**src/rtl/fram_state_logger_pkg.sv**
```systemverilog
// Shared FRAM definitions: opcodes, snapshot record layout and the
// logger state encoding, also used by the speech reader.
package fram_pkg;

   localparam logic [7:0] FRAM_OP_WREN  = 8'h06;
   localparam logic [7:0] FRAM_OP_WRITE = 8'h02;
   localparam logic [7:0] FRAM_OP_READ  = 8'h03;

   localparam int SNAPSHOT_BYTES = 4;
   localparam int WR_BITS = 8 * (3 + SNAPSHOT_BYTES);

   typedef enum logic [2:0] {
      ST_IDLE  = 3'd0,
      ST_REQ   = 3'd1,
      ST_WREN  = 3'd2,
      ST_GAP   = 3'd3,
      ST_WRITE = 3'd4,
      ST_DONE  = 3'd5
   } state_e;

   typedef struct packed {
      logic [7:0] b0;
      logic [7:0] b1;
      logic [7:0] b2;
      logic [7:0] b3;
   } snap_t;

   function automatic snap_t pack_snap(
      input logic [7:0] es,
      input logic [7:0] act,
      input logic [1:0] stage,
      input logic [9:0] nt
   );
      snap_t s;
      s.b0 = es;
      s.b1 = act;
      s.b2 = {stage, 4'b0000, nt[9:8]};
      s.b3 = nt[7:0];
      return s;
   endfunction

endpackage

```
**src/rtl/fram_state_logger_if.sv**
```systemverilog
// Request/status and SPI signals of the FRAM state logger.
// slave = logger side, master = requester/arbiter/FRAM side.
interface fram_state_logger_if #(
   parameter int NUM_SLOTS = 8
);
   localparam int SW = $clog2(NUM_SLOTS);

   logic          start;
   logic [7:0]    emotional_state;
   logic [7:0]    action;
   logic [1:0]    development_stage;
   logic [9:0]    neurotransmitter_level;
   logic          bus_gnt;
   logic          bus_req;
   logic          spi_sck;
   logic          spi_cs;
   logic          spi_mosi;
   logic          busy;
   logic          done;
   logic [SW-1:0] slot;
   logic          overrun;

   modport master (
      output start, emotional_state, action,
      output development_stage, neurotransmitter_level,
      output bus_gnt,
      input  bus_req, spi_sck, spi_cs, spi_mosi,
      input  busy, done, slot, overrun
   );

   modport slave (
      input  start, emotional_state, action,
      input  development_stage, neurotransmitter_level,
      input  bus_gnt,
      output bus_req, spi_sck, spi_cs, spi_mosi,
      output busy, done, slot, overrun
   );

endinterface

```
**src/rtl/fram_state_logger_shifter.sv**
```systemverilog
// Mode-0 SPI serializer: two cycles per bit, sck low then high,
// MSB first, up to 56 bits per load.
module spi_tx_shifter (
   input  logic        clk_i,
   input  logic        rst_ni,
   input  logic        load_i,
   input  logic [55:0] data_i,
   input  logic [5:0]  nbits_i,
   output logic        sck_o,
   output logic        mosi_o,
   output logic        last_o
);

   logic [55:0] sr_q, sr_d;
   logic [5:0]  cnt_q, cnt_d;
   logic        ph_q, ph_d;
   logic        act_q, act_d;
   logic        sck_q, sck_d;
   logic        mosi_q, mosi_d;

   assign last_o = act_q & ph_q & (cnt_q == 6'd1);
   assign sck_o  = sck_q;
   assign mosi_o = mosi_q;

   // shift/phase sequencing; mosi drops to 0 once the last bit ends
   always_comb begin
      sr_d   = sr_q;
      cnt_d  = cnt_q;
      ph_d   = ph_q;
      act_d  = act_q;
      sck_d  = sck_q;
      mosi_d = mosi_q;
      if (load_i) begin
         sr_d   = data_i;
         cnt_d  = nbits_i;
         ph_d   = 1'b0;
         act_d  = 1'b1;
         sck_d  = 1'b0;
         mosi_d = data_i[55];
      end else if (act_q) begin
         if (!ph_q) begin
            ph_d  = 1'b1;
            sck_d = 1'b1;
         end else if (last_o) begin
            act_d  = 1'b0;
            ph_d   = 1'b0;
            sck_d  = 1'b0;
            mosi_d = 1'b0;
         end else begin
            sr_d   = sr_q << 1;
            cnt_d  = cnt_q - 6'd1;
            ph_d   = 1'b0;
            sck_d  = 1'b0;
            mosi_d = sr_q[54];
         end
      end
   end

   // shifter registers
   always_ff @(posedge clk_i or negedge rst_ni) begin
      if (!rst_ni) begin
         sr_q   <= '0;
         cnt_q  <= '0;
         ph_q   <= 1'b0;
         act_q  <= 1'b0;
         sck_q  <= 1'b0;
         mosi_q <= 1'b0;
      end else begin
         sr_q   <= sr_d;
         cnt_q  <= cnt_d;
         ph_q   <= ph_d;
         act_q  <= act_d;
         sck_q  <= sck_d;
         mosi_q <= mosi_d;
      end
   end

endmodule

```
**src/rtl/fram_state_logger.sv**
```systemverilog
// Writes 4-byte state snapshots into a ring of FRAM slots:
// bus request, WREN, cs gap, WRITE with address and record.
module fram_state_logger
   import fram_pkg::*;
#(
   parameter logic [15:0] BASE_ADDR = 16'h7F00,
   parameter int          NUM_SLOTS = 8
) (
   input logic               clk_model,
   input logic               rst_n,
   fram_state_logger_if.slave bus
);

   localparam int SW = $clog2(NUM_SLOTS);

   state_e        state_q, state_d;
   snap_t         rec_q, rec_d;
   logic [SW-1:0] slot_q, slot_d;
   logic          gap_q, gap_d;
   logic          ovr_q, ovr_d;
   logic          req_q, req_d;
   logic          cs_q, cs_d;
   logic          busy_q, busy_d;
   logic          done_q, done_d;

   logic          ld;
   logic [55:0]   ld_data;
   logic [5:0]    ld_bits;
   logic          sh_last;
   logic          sh_sck;
   logic          sh_mosi;
   logic [15:0]   addr;

   assign addr = BASE_ADDR + 16'({slot_q, 2'b00});

   spi_tx_shifter u_shift (
      .clk_i   (clk_model),
      .rst_ni  (rst_n),
      .load_i  (ld),
      .data_i  (ld_data),
      .nbits_i (ld_bits),
      .sck_o   (sh_sck),
      .mosi_o  (sh_mosi),
      .last_o  (sh_last)
   );

   // state, record, slot and registered outputs
   always_ff @(posedge clk_model or negedge rst_n) begin
      if (!rst_n) begin
         state_q <= ST_IDLE;
         rec_q   <= '0;
         slot_q  <= '0;
         gap_q   <= 1'b0;
         ovr_q   <= 1'b0;
         req_q   <= 1'b0;
         cs_q    <= 1'b1;
         busy_q  <= 1'b0;
         done_q  <= 1'b0;
      end else begin
         state_q <= state_d;
         rec_q   <= rec_d;
         slot_q  <= slot_d;
         gap_q   <= gap_d;
         ovr_q   <= ovr_d;
         req_q   <= req_d;
         cs_q    <= cs_d;
         busy_q  <= busy_d;
         done_q  <= done_d;
      end
   end

   // next state; loads the shifter on entry to WREN and WRITE
   always_comb begin
      state_d = state_q;
      rec_d   = rec_q;
      slot_d  = slot_q;
      gap_d   = 1'b0;
      ovr_d   = ovr_q | (bus.start & (state_q != ST_IDLE));
      ld      = 1'b0;
      ld_data = {FRAM_OP_WREN, 48'h0};
      ld_bits = 6'd8;
      unique case (state_q)
         ST_IDLE: begin
            if (bus.start) begin
               state_d = ST_REQ;
               rec_d   = pack_snap(bus.emotional_state, bus.action,
                                   bus.development_stage,
                                   bus.neurotransmitter_level);
            end
         end
         ST_REQ: begin
            if (bus.bus_gnt) begin
               state_d = ST_WREN;
               ld      = 1'b1;
            end
         end
         ST_WREN: begin
            if (sh_last) state_d = ST_GAP;
         end
         ST_GAP: begin
            gap_d = ~gap_q;
            if (gap_q) begin
               state_d = ST_WRITE;
               ld      = 1'b1;
               ld_data = {FRAM_OP_WRITE, addr, rec_q};
               ld_bits = 6'(WR_BITS);
            end
         end
         ST_WRITE: begin
            if (sh_last) state_d = ST_DONE;
         end
         ST_DONE: begin
            state_d = ST_IDLE;
            slot_d  = slot_q + 1'b1;
         end
         default: state_d = ST_IDLE;
      endcase
   end

   // outputs decoded from the next state so they are registered
   always_comb begin
      req_d  = state_d inside {ST_REQ, ST_WREN, ST_GAP, ST_WRITE};
      cs_d   = !(state_d inside {ST_WREN, ST_WRITE});
      busy_d = state_d != ST_IDLE;
      done_d = state_d == ST_DONE;
   end

   assign bus.bus_req  = req_q;
   assign bus.spi_sck  = sh_sck;
   assign bus.spi_cs   = cs_q;
   assign bus.spi_mosi = sh_mosi;
   assign bus.busy     = busy_q;
   assign bus.done     = done_q;
   assign bus.slot     = slot_q;
   assign bus.overrun  = ovr_q;

endmodule

```
**src/flat_wrapper.sv**
```systemverilog
// flat-port wrapper written by rule: the top's interface ports become plain ports
module fram_state_logger_flat import fram_pkg::*;
#(
   parameter logic [15:0] BASE_ADDR = 16'h7F00,
   parameter int          NUM_SLOTS = 8
)
  (clk_model, rst_n, bus_start, bus_emotional_state, bus_action, bus_development_stage, bus_neurotransmitter_level, bus_bus_gnt, bus_bus_req, bus_spi_sck, bus_spi_cs, bus_spi_mosi, bus_busy, bus_done, bus_slot, bus_overrun);
  fram_state_logger_if #(.NUM_SLOTS(NUM_SLOTS)) bus_i ();
  input logic clk_model;
  input logic rst_n;
  input wire logic [$bits(bus_i.start)-1:0] bus_start;
  input wire logic [$bits(bus_i.emotional_state)-1:0] bus_emotional_state;
  input wire logic [$bits(bus_i.action)-1:0] bus_action;
  input wire logic [$bits(bus_i.development_stage)-1:0] bus_development_stage;
  input wire logic [$bits(bus_i.neurotransmitter_level)-1:0] bus_neurotransmitter_level;
  input wire logic [$bits(bus_i.bus_gnt)-1:0] bus_bus_gnt;
  output wire logic [$bits(bus_i.bus_req)-1:0] bus_bus_req;
  output wire logic [$bits(bus_i.spi_sck)-1:0] bus_spi_sck;
  output wire logic [$bits(bus_i.spi_cs)-1:0] bus_spi_cs;
  output wire logic [$bits(bus_i.spi_mosi)-1:0] bus_spi_mosi;
  output wire logic [$bits(bus_i.busy)-1:0] bus_busy;
  output wire logic [$bits(bus_i.done)-1:0] bus_done;
  output wire logic [$bits(bus_i.slot)-1:0] bus_slot;
  output wire logic [$bits(bus_i.overrun)-1:0] bus_overrun;
  assign bus_i.start = bus_start;
  assign bus_i.emotional_state = bus_emotional_state;
  assign bus_i.action = bus_action;
  assign bus_i.development_stage = bus_development_stage;
  assign bus_i.neurotransmitter_level = bus_neurotransmitter_level;
  assign bus_i.bus_gnt = bus_bus_gnt;
  assign bus_bus_req = bus_i.bus_req;
  assign bus_spi_sck = bus_i.spi_sck;
  assign bus_spi_cs = bus_i.spi_cs;
  assign bus_spi_mosi = bus_i.spi_mosi;
  assign bus_busy = bus_i.busy;
  assign bus_done = bus_i.done;
  assign bus_slot = bus_i.slot;
  assign bus_overrun = bus_i.overrun;
  fram_state_logger #(.BASE_ADDR(BASE_ADDR), .NUM_SLOTS(NUM_SLOTS)) u_core (.clk_model(clk_model), .rst_n(rst_n), .bus(bus_i));
endmodule
```
**config.mk**
```make
export PLATFORM = asap7
export DESIGN_NAME = fram_state_logger_flat
export DESIGN_NICKNAME = d
export VERILOG_FILES = /design/src/rtl/fram_state_logger_pkg.sv /design/src/rtl/fram_state_logger_if.sv /design/src/rtl/fram_state_logger_shifter.sv /design/src/rtl/fram_state_logger.sv /design/src/flat_wrapper.sv
export SDC_FILE = /design/constraint.sdc
export NUM_CORES = 1
export LEC_CHECK = 0
export ABC_AREA = 1
export BUFFER_PORTS_ARGS = -buffer_cell BUFx2_ASAP7_75t_R
export CORE_MARGIN = 1
export CORE_UTILIZATION = 40
export CORNER = BC
export CTS_CLUSTER_DIAMETER = 40
export DETAILED_ROUTE_END_ITERATION = 10
export REMOVE_ABC_BUFFERS = 1
export SLEW_MARGIN = 5
export SYNTH_ARGS = -nofsm -noshare
export SYNTH_HDL_FRONTEND = slang
export SYNTH_SLANG_ARGS = --single-unit
```
**constraint.sdc**
```tcl
# times in ps, capacitances in fF
create_clock -name clk_model -period 310 [get_ports clk_model]
set_clock_uncertainty 10 [all_clocks]
set_input_delay 62 -clock clk_model [delete_from_list [all_inputs] [get_ports clk_model]]
set_output_delay 62 -clock clk_model [all_outputs]
set_load 0.5 [all_outputs]
```
==> results of run 1 <==
## area by class of cell
class | instances | area, sq um
clock inverter | 3 | 0.277
inverter | 63 | 2.87
tie | 104 | 4.55
timing repair buffer | 56 | 4.65
clock buffer | 13 | 1.47
multi-input combinational | 302 | 31.9
fill | 990 | 103
tap | 102 | 2.97
sequential | 104 | 39.4
## routing by layer
metal	share of wire (%)	track usage (%)
M2	43	15.2
M3	49	12.0
M4	5.3	1.82
M5	2.8	2.19
M6	0	0
M7	0	0
## registers in the layout, summed over array words and instances (netlist names)
| name | flops |
|---|---|
| u_core.bus.bus_req | 1 |
| u_core.bus.busy | 1 |
| u_core.bus.done | 1 |
| u_core.bus.overrun | 1 |
| u_core.bus.slot | 3 |
| u_core.bus.spi_cs | 1 |
| u_core.gap_q | 1 |
| u_core.rec_q | 28 |
| u_core.state_q | 3 |
| u_core.u_shift.act_q | 1 |
| u_core.u_shift.cnt_q | 6 |
| u_core.u_shift.mosi_o | 1 |
| u_core.u_shift.sck_o | 1 |
| u_core.u_shift.sr_q | 55 |
## cell usage after synthesis
library cell / number
NOR3x1: 2
XOR2x2: 4
NAND2x2: 3
BUFx12f: 3
BUFx2: 9
AO21x1: 4
OAI21x1: 50
AOI22x1: 1
AND3x1: 2
BUFx3: 7
INVx3: 1
BUFx4f: 1
DFFASRHQNx1: 104
TIEHIx1: 1
AOI21x1: 37
OAI22x1: 17
INVx2: 6
NOR2x2: 6
OA21x2: 34
NOR2x1: 41
NAND3x1: 5
INVx1: 56
NAND2x1: 90
BUFx6f: 7
OR2x2: 1
AND2x2: 3
OR4x1: 2
## logic make-up (layout without fill, tap and decap cells)
logic type      count (synthesis)  count (layout)  synth area share [%]
other cells                     1             104                0.0565
xor+xnor                        4               4                 0.829
compound gates                143             143                  21.4
flops                         104             104                  50.9
buf+inv                        90             135                  7.84
simple gates                  155             155                  18.9
## through the flow
step           power [W]  instance area (sq um)  worst slack (ps)  hold WS (ps)
4_1_cts          0.00241                   88.1              52.6          11.4
3_5_place_dp     0.00212                   86.4              55.3          28.1
2_1_floorplan    0.00193                   78.7             -78.0          25.6
5_1_grt          0.00249                   88.1              35.5          8.68
3_3_place_gp     0.00211                   86.4              59.3          27.3
6_report         0.00239                   88.1              45.3          13.2
## power breakdown
group	internal [W]	switching [W]	total, W
Sequential	0.000725	0.000164	0.000889
Combinational	0.000439	0.000768	0.00121
Clock	0.000121	0.000171	0.000292
## worst max-delay path, stage by stage (launching register included)
cell	delay (ps)
DFFASRHQNx1	75
INVx3	24
NAND3x1	14
NOR2x2	23
NOR2x2	26
NAND2x1	16
BUFx6f	26
NAND2x1	14
OAI21x1	7
## worst max path at each step
stage	start	end	slack (ps)	cells past startpoint
3_5_place_dp	u_core.state_q[0]	u_core.u_shift.sr_q[41]	55	8
5_1_grt	u_core.state_q[0]	u_core.u_shift.sr_q[41]	36	8
4_1_cts	u_core.state_q[0]	u_core.u_shift.sr_q[44]	53	8
2_1_floorplan	u_core.state_q[2]	u_core.u_shift.cnt_q[5]	-78	7
6_report	u_core.state_q[0]	u_core.u_shift.sr_q[41]	45	8
3_3_place_gp	u_core.state_q[0]	u_core.u_shift.sr_q[42]	59	8
==> results.md, run 1 <==
- The final-report max-slew violation count is 0.
- After synthesis the cells add up to 77.4 sq um.
- The number of buffers added to fix hold violations after cts is 0.
- Across all layers, the routed design uses 4511 vias.
- In this run the mean area of a mapped cell was 0.156 sq um.
- The post-route non-filler standard cell count is 747.
- The arrival time of the worst setup path is 290 ps.
- The M3 routed wirelength is 590 um.
- The final routed DRC violation total is 0.
- Counting distinct cell types in the post-synthesis netlist gives 27.
- The effective utilization at floorplan is 40.5%.
- Synthesis inferred 104 register bits.
- The max-slew headroom at the worst pin is 61.1%.
- The CTS tree is built.
- The die area is 253 sq um.
- The critical hold path startpoint is bus_emotional_state[4].
- The insertion delay to the later sink of the worst-skew pair is 50 ps.
- For this run, the number of Yosys warnings is 1.
- The largest net degree at the start of global routing is 35.
- The clock root buffer master is BUFx4.
- Wires add up to 1200 um.
- The endpoint identified for the worst register-to-register timing path is u_core.u_shift.sr_q[41].
- Setup repair after global routing left no endpoint under its margin.
- The run finished with clean final reports.
- The critical path in this run is classified as reg -> reg.
- Buffers placed on the I/O ports in this run total 41.
- The peak fanout along the critical path is 30.
- The total power density per cell area is 27100 nW/um^2.
- After legalization and detailed placement, the total HPWL measured 851 um.
- The M2 wire length is 515 um.
- The placed cell count is 731.
- After synthesis, flip-flops and latches occupy 50.9% of the total area.
- The count of clock tree sinks is 104.
- The congestion estimate from routability-driven global placement came to 0.562.
- The I/O pin count is 42.
- The maximum number of buffers from clock root to sink is 2.
- For this run, the detailed router's first-pass iteration total came to 3.
- The M4 wirelength from detailed routing is 64 um.
- DFFASRHQNx1 takes more of the synthesized area than any other cell.
- Using the TritonRoute via totals, the vias-per-cell ratio works out to 6.04.
- The number of CTS-inserted buffers is 9.
- Dividing the detail-routed wire length by the instance count gives 1.61 um.
- The worst hold path belongs to the class in -> reg.
- The synthesis-to-finish area growth is 13.9%.
- For hold timing, the worst endpoint is u_core.rec_q[28].
- The total overflow reported by the global router is 0.
- The number of global-route vias before repair is 4382.
- In this run the core area contains 51 standard-cell rows.
- The first-pass GRT wire length is 2060 um.
- The worst hold path passes through 2 cells.
- The count of antenna diodes in the layout is 0.
- The global routing usage summed across all routing layers is 6.34%.
- The first routing iteration left 65 violations.
- At the pin with the least slew margin, the transition time is 125 ps.
- The die boundary width is 15.9 um.
- STA classifies the critical path endpoint as a register.
- The maximum operating frequency is 3780 MHz.
- In this run the critical register-to-register path is launched from u_core.state_q[0].
- Once the clock tree was built, the resizer swapped 0 gates to a different size.
- The proportion of netlist area held by the largest area contributor is 50.9%.
- The maximum ir drop on the vdd rail is 6750 uV.
- The net count of the finished layout is 672.
- The final critical path takes up 85.4% of the cycle.
- The level count of the clock H-tree is 3.
- The worst register-to-register path has a depth of 8.
- The kind of start point of the critical path is a register.
- The post-CTS clock slew at the launch and capture registers of the worst setup and hold paths is 23 ps.
- Buffers added to address setup during post-CTS repair amount to 0.
- The final design utilization is 46.1%.
- The final hold violation count is 0.
- The smallest clock period supported by the final layout is computed as 265 ps.
- In the layout the commonest cells are DFFASRHQNx1, TIEHIx1, NAND2x1.
- The data required time of the critical path is 335 ps.
- The number of setup violations in the final report is 0.
- The die is 15.9 um tall.
- By area the synthesized netlist is led by DFFASRHQNx1, NAND2x1, OAI21x1.
- Summed over all failing endpoints, the final setup total negative slack is 0 ps.
- Cells with a size suffix above 1 make up 20.3% of the layout.
- The core region is 191 sq um.
- The leakage power is 39.7 nW.
- Across the run, the number of max-cap violations was 0.
- The number of cells produced by synthesis is 497.
- Once detail routing completed, the nets flagged for antenna violations numbered 0.
- In this run the register-to-register setup slack is 45 ps.
(Power assumes the default switching activity.)
==> inputs of run 2 (changes only) <==
--- a/config.mk
+++ b/config.mk
@@ -11,4 +11,5 @@
 export CORE_UTILIZATION = 40
 export CORNER = BC
+export CTS_BUF_LIST = BUFx8_ASAP7_75t_R
 export CTS_CLUSTER_DIAMETER = 40
 export DETAILED_ROUTE_END_ITERATION = 10
--- a/constraint.sdc
+++ b/constraint.sdc
@@ -4,3 +4,3 @@
 set_input_delay 62 -clock clk_model [delete_from_list [all_inputs] [get_ports clk_model]]
 set_output_delay 62 -clock clk_model [all_outputs]
-set_load 0.5 [all_outputs]
+set_load 10 [all_outputs]
==> results.md, run 2 (synthesis results as in run 1) <==
- The kind of start point of the critical path is a register (unchanged).
- The remaining number of nets flagged by the antenna check after routing is 0 (unchanged).
- The pin slew with the least headroom to its limit came to 123 ps (was 125 ps).
- The final-report max-slew violation count is 0 (unchanged).
- The detailed-router iteration count before antenna repair is 3 (unchanged).
- The count of antenna diodes in the layout is 0 (unchanged).
- The sort of element at the end of the critical path is a register (unchanged).
- The number of buffers added to fix hold violations after cts came to 0 (unchanged).
- The top layer reached by signal wires is M5 (unchanged).
- The total power density per cell area is 28100 nW/um^2 (was 27100 nW/um^2).
- The DRC marker count from the first detailed-route iteration is 70 (was 65).
- The final hold violation count is 0 (unchanged).
- The flip-flop count of the largest register after layout is 55 (unchanged).
- The maximum operating frequency is 3790 MHz (was 3780 MHz).
- The count of clock tree sinks came to 104 (unchanged).
- The area of all placed cells without fillers came to 88.6 sq um (was 88.1 sq um).
- The leakage power is 40.1 nW (was 39.7 nW).
- The number of setup violations in the final report is 0 (unchanged).
- The number of gates given a new drive strength after cts is 0 (unchanged).
- The number of vias per cell is 6.05 (was 6.04).
- The sum of negative setup slack is 0 ps (unchanged).
- The final routed DRC violation total came to 0 (unchanged).
- The max-capacitance violation count was 0 (unchanged).
- The via total after detailed routing is 4519 (was 4511).
- The total overflow reported by the global router is 0 (unchanged).
- The die boundary width came to 15.9 um (unchanged).
- The maximum ir drop on the vdd rail is 6890 uV (was 6750 uV).
- The number of buffers inserted to repair setup after CTS is 0 (unchanged).
- The insertion delay to the later sink of the worst-skew pair was 42 ps (was 50 ps).
- The combined flip-flop and latch cell area came to 39.4 sq um (unchanged).
- The ratio of cells with drive above 1 in the final layout is 20.0% (was 20.3%).
- The M4 wirelength from detailed routing is 66 um (was 64 um).
- The number of buffers added on ports is 41 (unchanged).
- The peak fanout along the critical path was 30 (unchanged).
- The type of the worst setup path is reg -> reg (unchanged).
- The level count of the clock H-tree is 3 (unchanged).
- The max-slew headroom at the worst pin came to 61.6% (was 61.1%).
- The worst hold margin came to 22.0 ps (was 13.2 ps).
- The final estimated routing congestion in global placement is 0.562 (unchanged).
- The clock period minus worst slack came to 264 ps (was 265 ps).
- The die height is 15.9 um (unchanged).
- The post-place instance area is 86.4 sq um (unchanged).
- The top register by number of flip-flops is u_core.u_shift.sr_q (unchanged).
- The arrival time of the worst setup path is 281 ps (was 290 ps).
- The period utilization is 85.1% (was 85.4%).
- The CTS tree is built (unchanged).
- The total detailed-routing wirelength is 1200 um (about the same).
- The effective utilization at floorplan is 40.5% (unchanged).
- Most frequent cells in the layout: DFFASRHQNx1, TIEHIx1, NAND2x1 (unchanged).
- The synthesis-to-finish area growth is 14.4% (was 13.9%).
- The M3 routed wirelength is 589 um (was 590 um).
- The number of standard-cell rows in the floorplan is 51 (unchanged).
- The fill cell instance count of the final layout is 989 (was 990).
- The I/O pin count is 42 (unchanged).
- The post-CTS clock slew at the launch and capture registers of the worst setup and hold paths is 15 ps (was 23 ps).
- The die area is 253 sq um (unchanged).
- The estimated wirelength of the detail-placed design is 851 um (unchanged).
- Registers with the most flip-flops: u_core.u_shift.sr_q: 55 flops, u_core.rec_q: 28 flops, u_core.u_shift.cnt_q: 6 flops (unchanged).
- The first-pass GRT wire length is 2060 um (about the same).
- The M2 wire length is 514 um (was 515 um).
- The area of the multi-input gates is 31.9 sq um (unchanged).
- The data required time of the critical path is 327 ps (was 335 ps).
- Result of the run: completed (unchanged).
- The mean routed wirelength per cell is 1.61 um (about the same).
- The area inside the core boundary is 191 sq um (unchanged).
- The clock root buffer master is BUFx8 (was BUFx4).
- The number of global-route vias before repair is 4371 (was 4382).
- Setup repair after global routing missed its margin: no (unchanged).
- The largest net degree at the start of global routing came to 35 (unchanged).
- The maximum number of buffers from clock root to sink is 2 (unchanged).
- The number of CTS-inserted buffers is 9 (unchanged).
- The path type of the worst min-delay path is in -> reg (unchanged).
- The global routing usage summed across all routing layers is 6.30% (was 6.34%).
- The net count of the finished layout is 672 (unchanged).
-- run 2: changes by cell type in the layout (fill, tap and decap cells not counted), sizes merged --
cell / delta
INV: +3
BUF: -3
-- run 2: worst paths after layout --
kind,startpoint,to,slack [ps],cells past startpoint
max,u_core.state_q[0],u_core.u_shift.sr_q[41],46,8
min,bus_neurotransmitter_level[3],u_core.rec_q[3],22,2
max reg2reg,u_core.state_q[0],u_core.u_shift.sr_q[41],46,8
min reg2reg,u_core.u_shift.sr_q[9],u_core.u_shift.sr_q[10],27,1
max in group asynchronous,rst_n,u_core.u_shift.sr_q[6],191,2
min in group asynchronous,rst_n,u_core.bus.busy,30,1
-- run 2: critical path, cell delays in order, from the launching register on --
cell and delay, ps:
DFFASRHQNx1 73, INVx3 24, NAND3x1 14, NOR2x2 23
NOR2x2 26, NAND2x1 16, BUFx6f 26, NAND2x1 14
OAI21x1 7
-- run 2: metrics by stage --
step	total power (W)	utilization (%)	setup WS, ps	std cells
2_1_floorplan	0.00199	-	-78.0	573
5_1_grt	0.00259	46.3	37.2	747
4_1_cts	0.00251	46.3	53.6	747
3_5_place_dp	0.00218	45.2	55.3	731
6_report	0.00249	46.3	46.2	747
3_3_place_gp	0.00216	45.2	59.3	731
-- run 2: metal layers --
layer  GRT usage, %  vias to the layer above
M7                0                        -
M6                0                        0
M5             2.04                        0
M4             1.77                       30
M3             12.0                      146
M2             15.2                     2584
M1                -                     1759
-- run 2: area by class of cell --
class	count	share of cell area, %
Sequential cell	104	44.5
Multi-Input combinational cell	302	36.0
Timing Repair Buffer	56	5.25
Tie cell	104	5.14
Tap cell	102	3.36
Inverter	63	3.24
Clock buffer	10	1.98
Clock inverter	6	0.477
-- run 2: where the power goes --
| part | total, W | switching (W) | internal, W | leakage (nW) |
|---|---|---|---|---|
| Combinational | 0.00126 | 0.000824 | 0.000440 | 26.7 |
| Clock | 0.000331 | 0.000176 | 0.000155 | 1.80 |
| Sequential | 0.000892 | 0.000164 | 0.000729 | 11.6 |
| Total | 0.00249 | 0.00116 | 0.00132 | 40.1 |
==> inputs of run 3 (changes only) <==
CORE_MARGIN = not set   (was 1)
clock period = 300 ps   (was 310 ps; I/O delays follow)
==> results.md, run 3 (synthesis results as in run 1) <==
- Result of the run: completed (unchanged).
- The data required time of the critical path is 317 ps (was 327 ps).
- The ratio of cells with drive above 1 in the final layout is 19.5% (was 20.0%).
- The leakage power is 39.7 nW (was 40.1 nW).
- The gate family responsible for the most delay along the worst path is simple AND/OR/NAND/NOR gates (unchanged).
- The post-CTS clock slew at the launch and capture registers of the worst setup and hold paths is 17 ps (was 15 ps).
- The flip-flop count of the largest register after layout is 55 (unchanged).
- The path type of the worst min-delay path was in -> reg (unchanged).
- The detailed-router iteration count before antenna repair came to 3 (unchanged).
- The switching share of power came to 46.6% (was 46.8%).
- The number of CTS-inserted buffers is 9 (unchanged).
- The number of gates given a new drive strength after cts was 0 (unchanged).
- The net count of the finished layout is 669 (was 672).
- The number of buffers added on ports came to 41 (unchanged).
- The switching power was 0.00119 W (was 0.00116 W).
- The area inside the core boundary is 191 sq um (unchanged).
- The area of the multi-input gates is 31.9 sq um (unchanged).
- The kind of start point of the critical path is a register (unchanged).
- The number of setup violations in the final report is 0 (unchanged).
- The maximum operating frequency was 3810 MHz (was 3790 MHz).
- The sum of negative setup slack is 0 ps (unchanged).
- The die boundary width came to 15.9 um (unchanged).
- The DRC marker count from the first detailed-route iteration came to 124 (was 70).
- The number of global-route vias before repair is 4355 (was 4371).
- The I/O pin count was 42 (unchanged).
- The level count of the clock H-tree is 3 (unchanged).
- The via total after detailed routing was 4460 (was 4519).
- The clock network power share is 12.9% (was 13.3%).
- The proportion of power drawn by flip-flops and latches was 35.9% (about the same).
- The fill cell instance count of the final layout came to 984 (was 989).
- The number of buffers inserted to repair setup after CTS is 0 (unchanged).
- The CTS tree was built (unchanged).
- The count of buffering cells on the critical path with inverters included is 2 (unchanged).
- The die height was 15.9 um (unchanged).
- The M4 wirelength from detailed routing is 61 um (was 66 um).
- The combined flip-flop and latch cell area is 39.4 sq um (unchanged).
- The max-slew headroom at the worst pin is 63.3% (was 61.6%).
- The pin slew with the least headroom to its limit was 117 ps (was 123 ps).
- The first-pass GRT wire length is 2030 um (was 2060 um).
- Most frequent cells in the layout: DFFASRHQNx1, TIEHIx1, NAND2x1 (unchanged).
- The largest net degree at the start of global routing is 42 (was 35).
- The maximum number of buffers from clock root to sink came to 2 (unchanged).
- The M2 wire length is 515 um (was 514 um).
- The final routed DRC violation total came to 0 (unchanged).
- Cell-by-cell listing of the critical path: INVx2 -> NOR2x2 -> AND3x1 -> NOR2x2 -> NAND2x1 -> BUFx6f -> NAND2x1 -> OAI21x1 (was INVx3 -> NAND3x1 -> NOR2x2 -> NOR2x2 -> NAND2x1 -> BUFx6f -> NAND2x1 -> OAI21x1).
- The max-capacitance violation count is 0 (unchanged).
- The clock period minus worst slack came to 263 ps (was 264 ps).
- The clock root buffer master is BUFx8 (unchanged).
- The total overflow reported by the global router is 0 (unchanged).
- The number of vias per cell was 6.00 (was 6.05).
- The mean routed wirelength per cell is 1.61 um (about the same).
- The number of standard-cell rows in the floorplan came to 51 (unchanged).
- The total detailed-routing wirelength is 1200 um (about the same).
- The M3 routed wirelength is 586 um (was 589 um).
- The count of clock tree sinks came to 104 (unchanged).
- The type of the worst setup path was reg -> reg (unchanged).
- The period utilization is 87.5% (was 85.1%).
- The cell with the largest stage delay on the worst path is DFFASRHQNx1 (unchanged).
- The peak fanout along the critical path came to 30 (unchanged).
- The largest stage delay on the critical path is 69 ps (was 73 ps).
- The remaining number of nets flagged by the antenna check after routing is 0 (unchanged).
- The die area is 253 sq um (unchanged).
- The synthesis-to-finish area growth came to 13.9% (was 14.4%).
- The final estimated routing congestion in global placement was 0.539 (was 0.562).
- The global routing usage summed across all routing layers is 6.21% (was 6.30%).
- The arrival time of the worst setup path is 280 ps (was 281 ps).
- The effective utilization at floorplan is 40.5% (unchanged).
- The maximum ir drop on the vdd rail is 7850 uV (was 6890 uV).
- Setup repair after global routing missed its margin: no (unchanged).
- The total power density per cell area came to 28900 nW/um^2 (was 28100 nW/um^2).
- The sort of element at the end of the critical path was a register (unchanged).
- The estimated wirelength of the detail-placed design is 845 um (was 851 um).
- The insertion delay to the later sink of the worst-skew pair was 43 ps (was 42 ps).
- The count of antenna diodes in the layout is 0 (unchanged).
- The top register by number of flip-flops is u_core.u_shift.sr_q (unchanged).
- The internal portion of total power came to 0.00136 W (was 0.00132 W).
- The worst hold margin is 20.0 ps (was 22.0 ps).
- The final hold violation count is 0 (unchanged).
- The proportion of power drawn by combinational gates is 51.2% (was 50.8%).
- The number of buffers added to fix hold violations after cts was 0 (unchanged).
- Registers with the most flip-flops: u_core.u_shift.sr_q: 55 flops, u_core.rec_q: 28 flops, u_core.u_shift.cnt_q: 6 flops (unchanged).
- The final-report max-slew violation count is 0 (unchanged).
run 3: final cells by class:
class | count | share of cell area [%]
flip-flops and latches | 104 | 44.7
multi-input cells | 302 | 36.2
tie cells | 104 | 5.16
repair buffers | 53 | 4.91
well taps | 102 | 3.38
inverters | 63 | 3.26
clock buffers | 10 | 1.99
clock inverters | 5 | 0.347
run 3: path summary, 6_finish.rpt:
path	startpoint	endpoint	slack (ps)	depth (start not counted)
max	u_core.state_q[2]	u_core.u_shift.sr_q[50]	37	8
min	bus_neurotransmitter_level[1]	u_core.rec_q[1]	20	2
max reg2reg	u_core.state_q[2]	u_core.u_shift.sr_q[50]	37	8
min reg2reg	u_core.u_shift.sr_q[36]	u_core.u_shift.sr_q[37]	27	1
max in group asynchronous	rst_n	u_core.u_shift.sr_q[37]	186	2
min in group asynchronous	rst_n	u_core.u_shift.cnt_q[0]	20	1
run 3: metrics by stage:
stage | total power, W | area [sq um] | utilization (%) | cells | worst slack [ps]
3_5_place_dp | 0.00224 | 86.1 | 45.0 | 728 | 48.0
3_3_place_gp | 0.00222 | 86.1 | 45.0 | 728 | 51.9
2_1_floorplan | 0.00206 | 78.7 | - | 573 | -88.0
5_1_grt | 0.00265 | 88.1 | 46.1 | 743 | 29.7
4_1_cts | 0.00257 | 88.1 | 46.1 | 743 | 45.1
6_report | 0.00255 | 88.1 | 46.1 | 743 | 37.4
run 3: routing by layer:
metal / global-route usage (%) / share of wire, %
M3: 12.0 / 49
M2: 14.8 / 43
M5: 1.92 / 2.7
M6: 0 / 0
M7: 0 / 0
M4: 1.76 / 5.1
run 3: power by group through the flow:
stage / combinational, W / clock [W] / sequential (W)
2_1_floorplan: 0.00114 / 0 / 0.000916
3_3_place_gp: 0.00130 / 0 / 0.000927
3_5_place_dp: 0.00131 / 0 / 0.000928
4_1_cts: 0.00131 / 0.000337 / 0.000917
5_1_grt: 0.00137 / 0.000350 / 0.000928
6_report: 0.00130 / 0.000330 / 0.000914
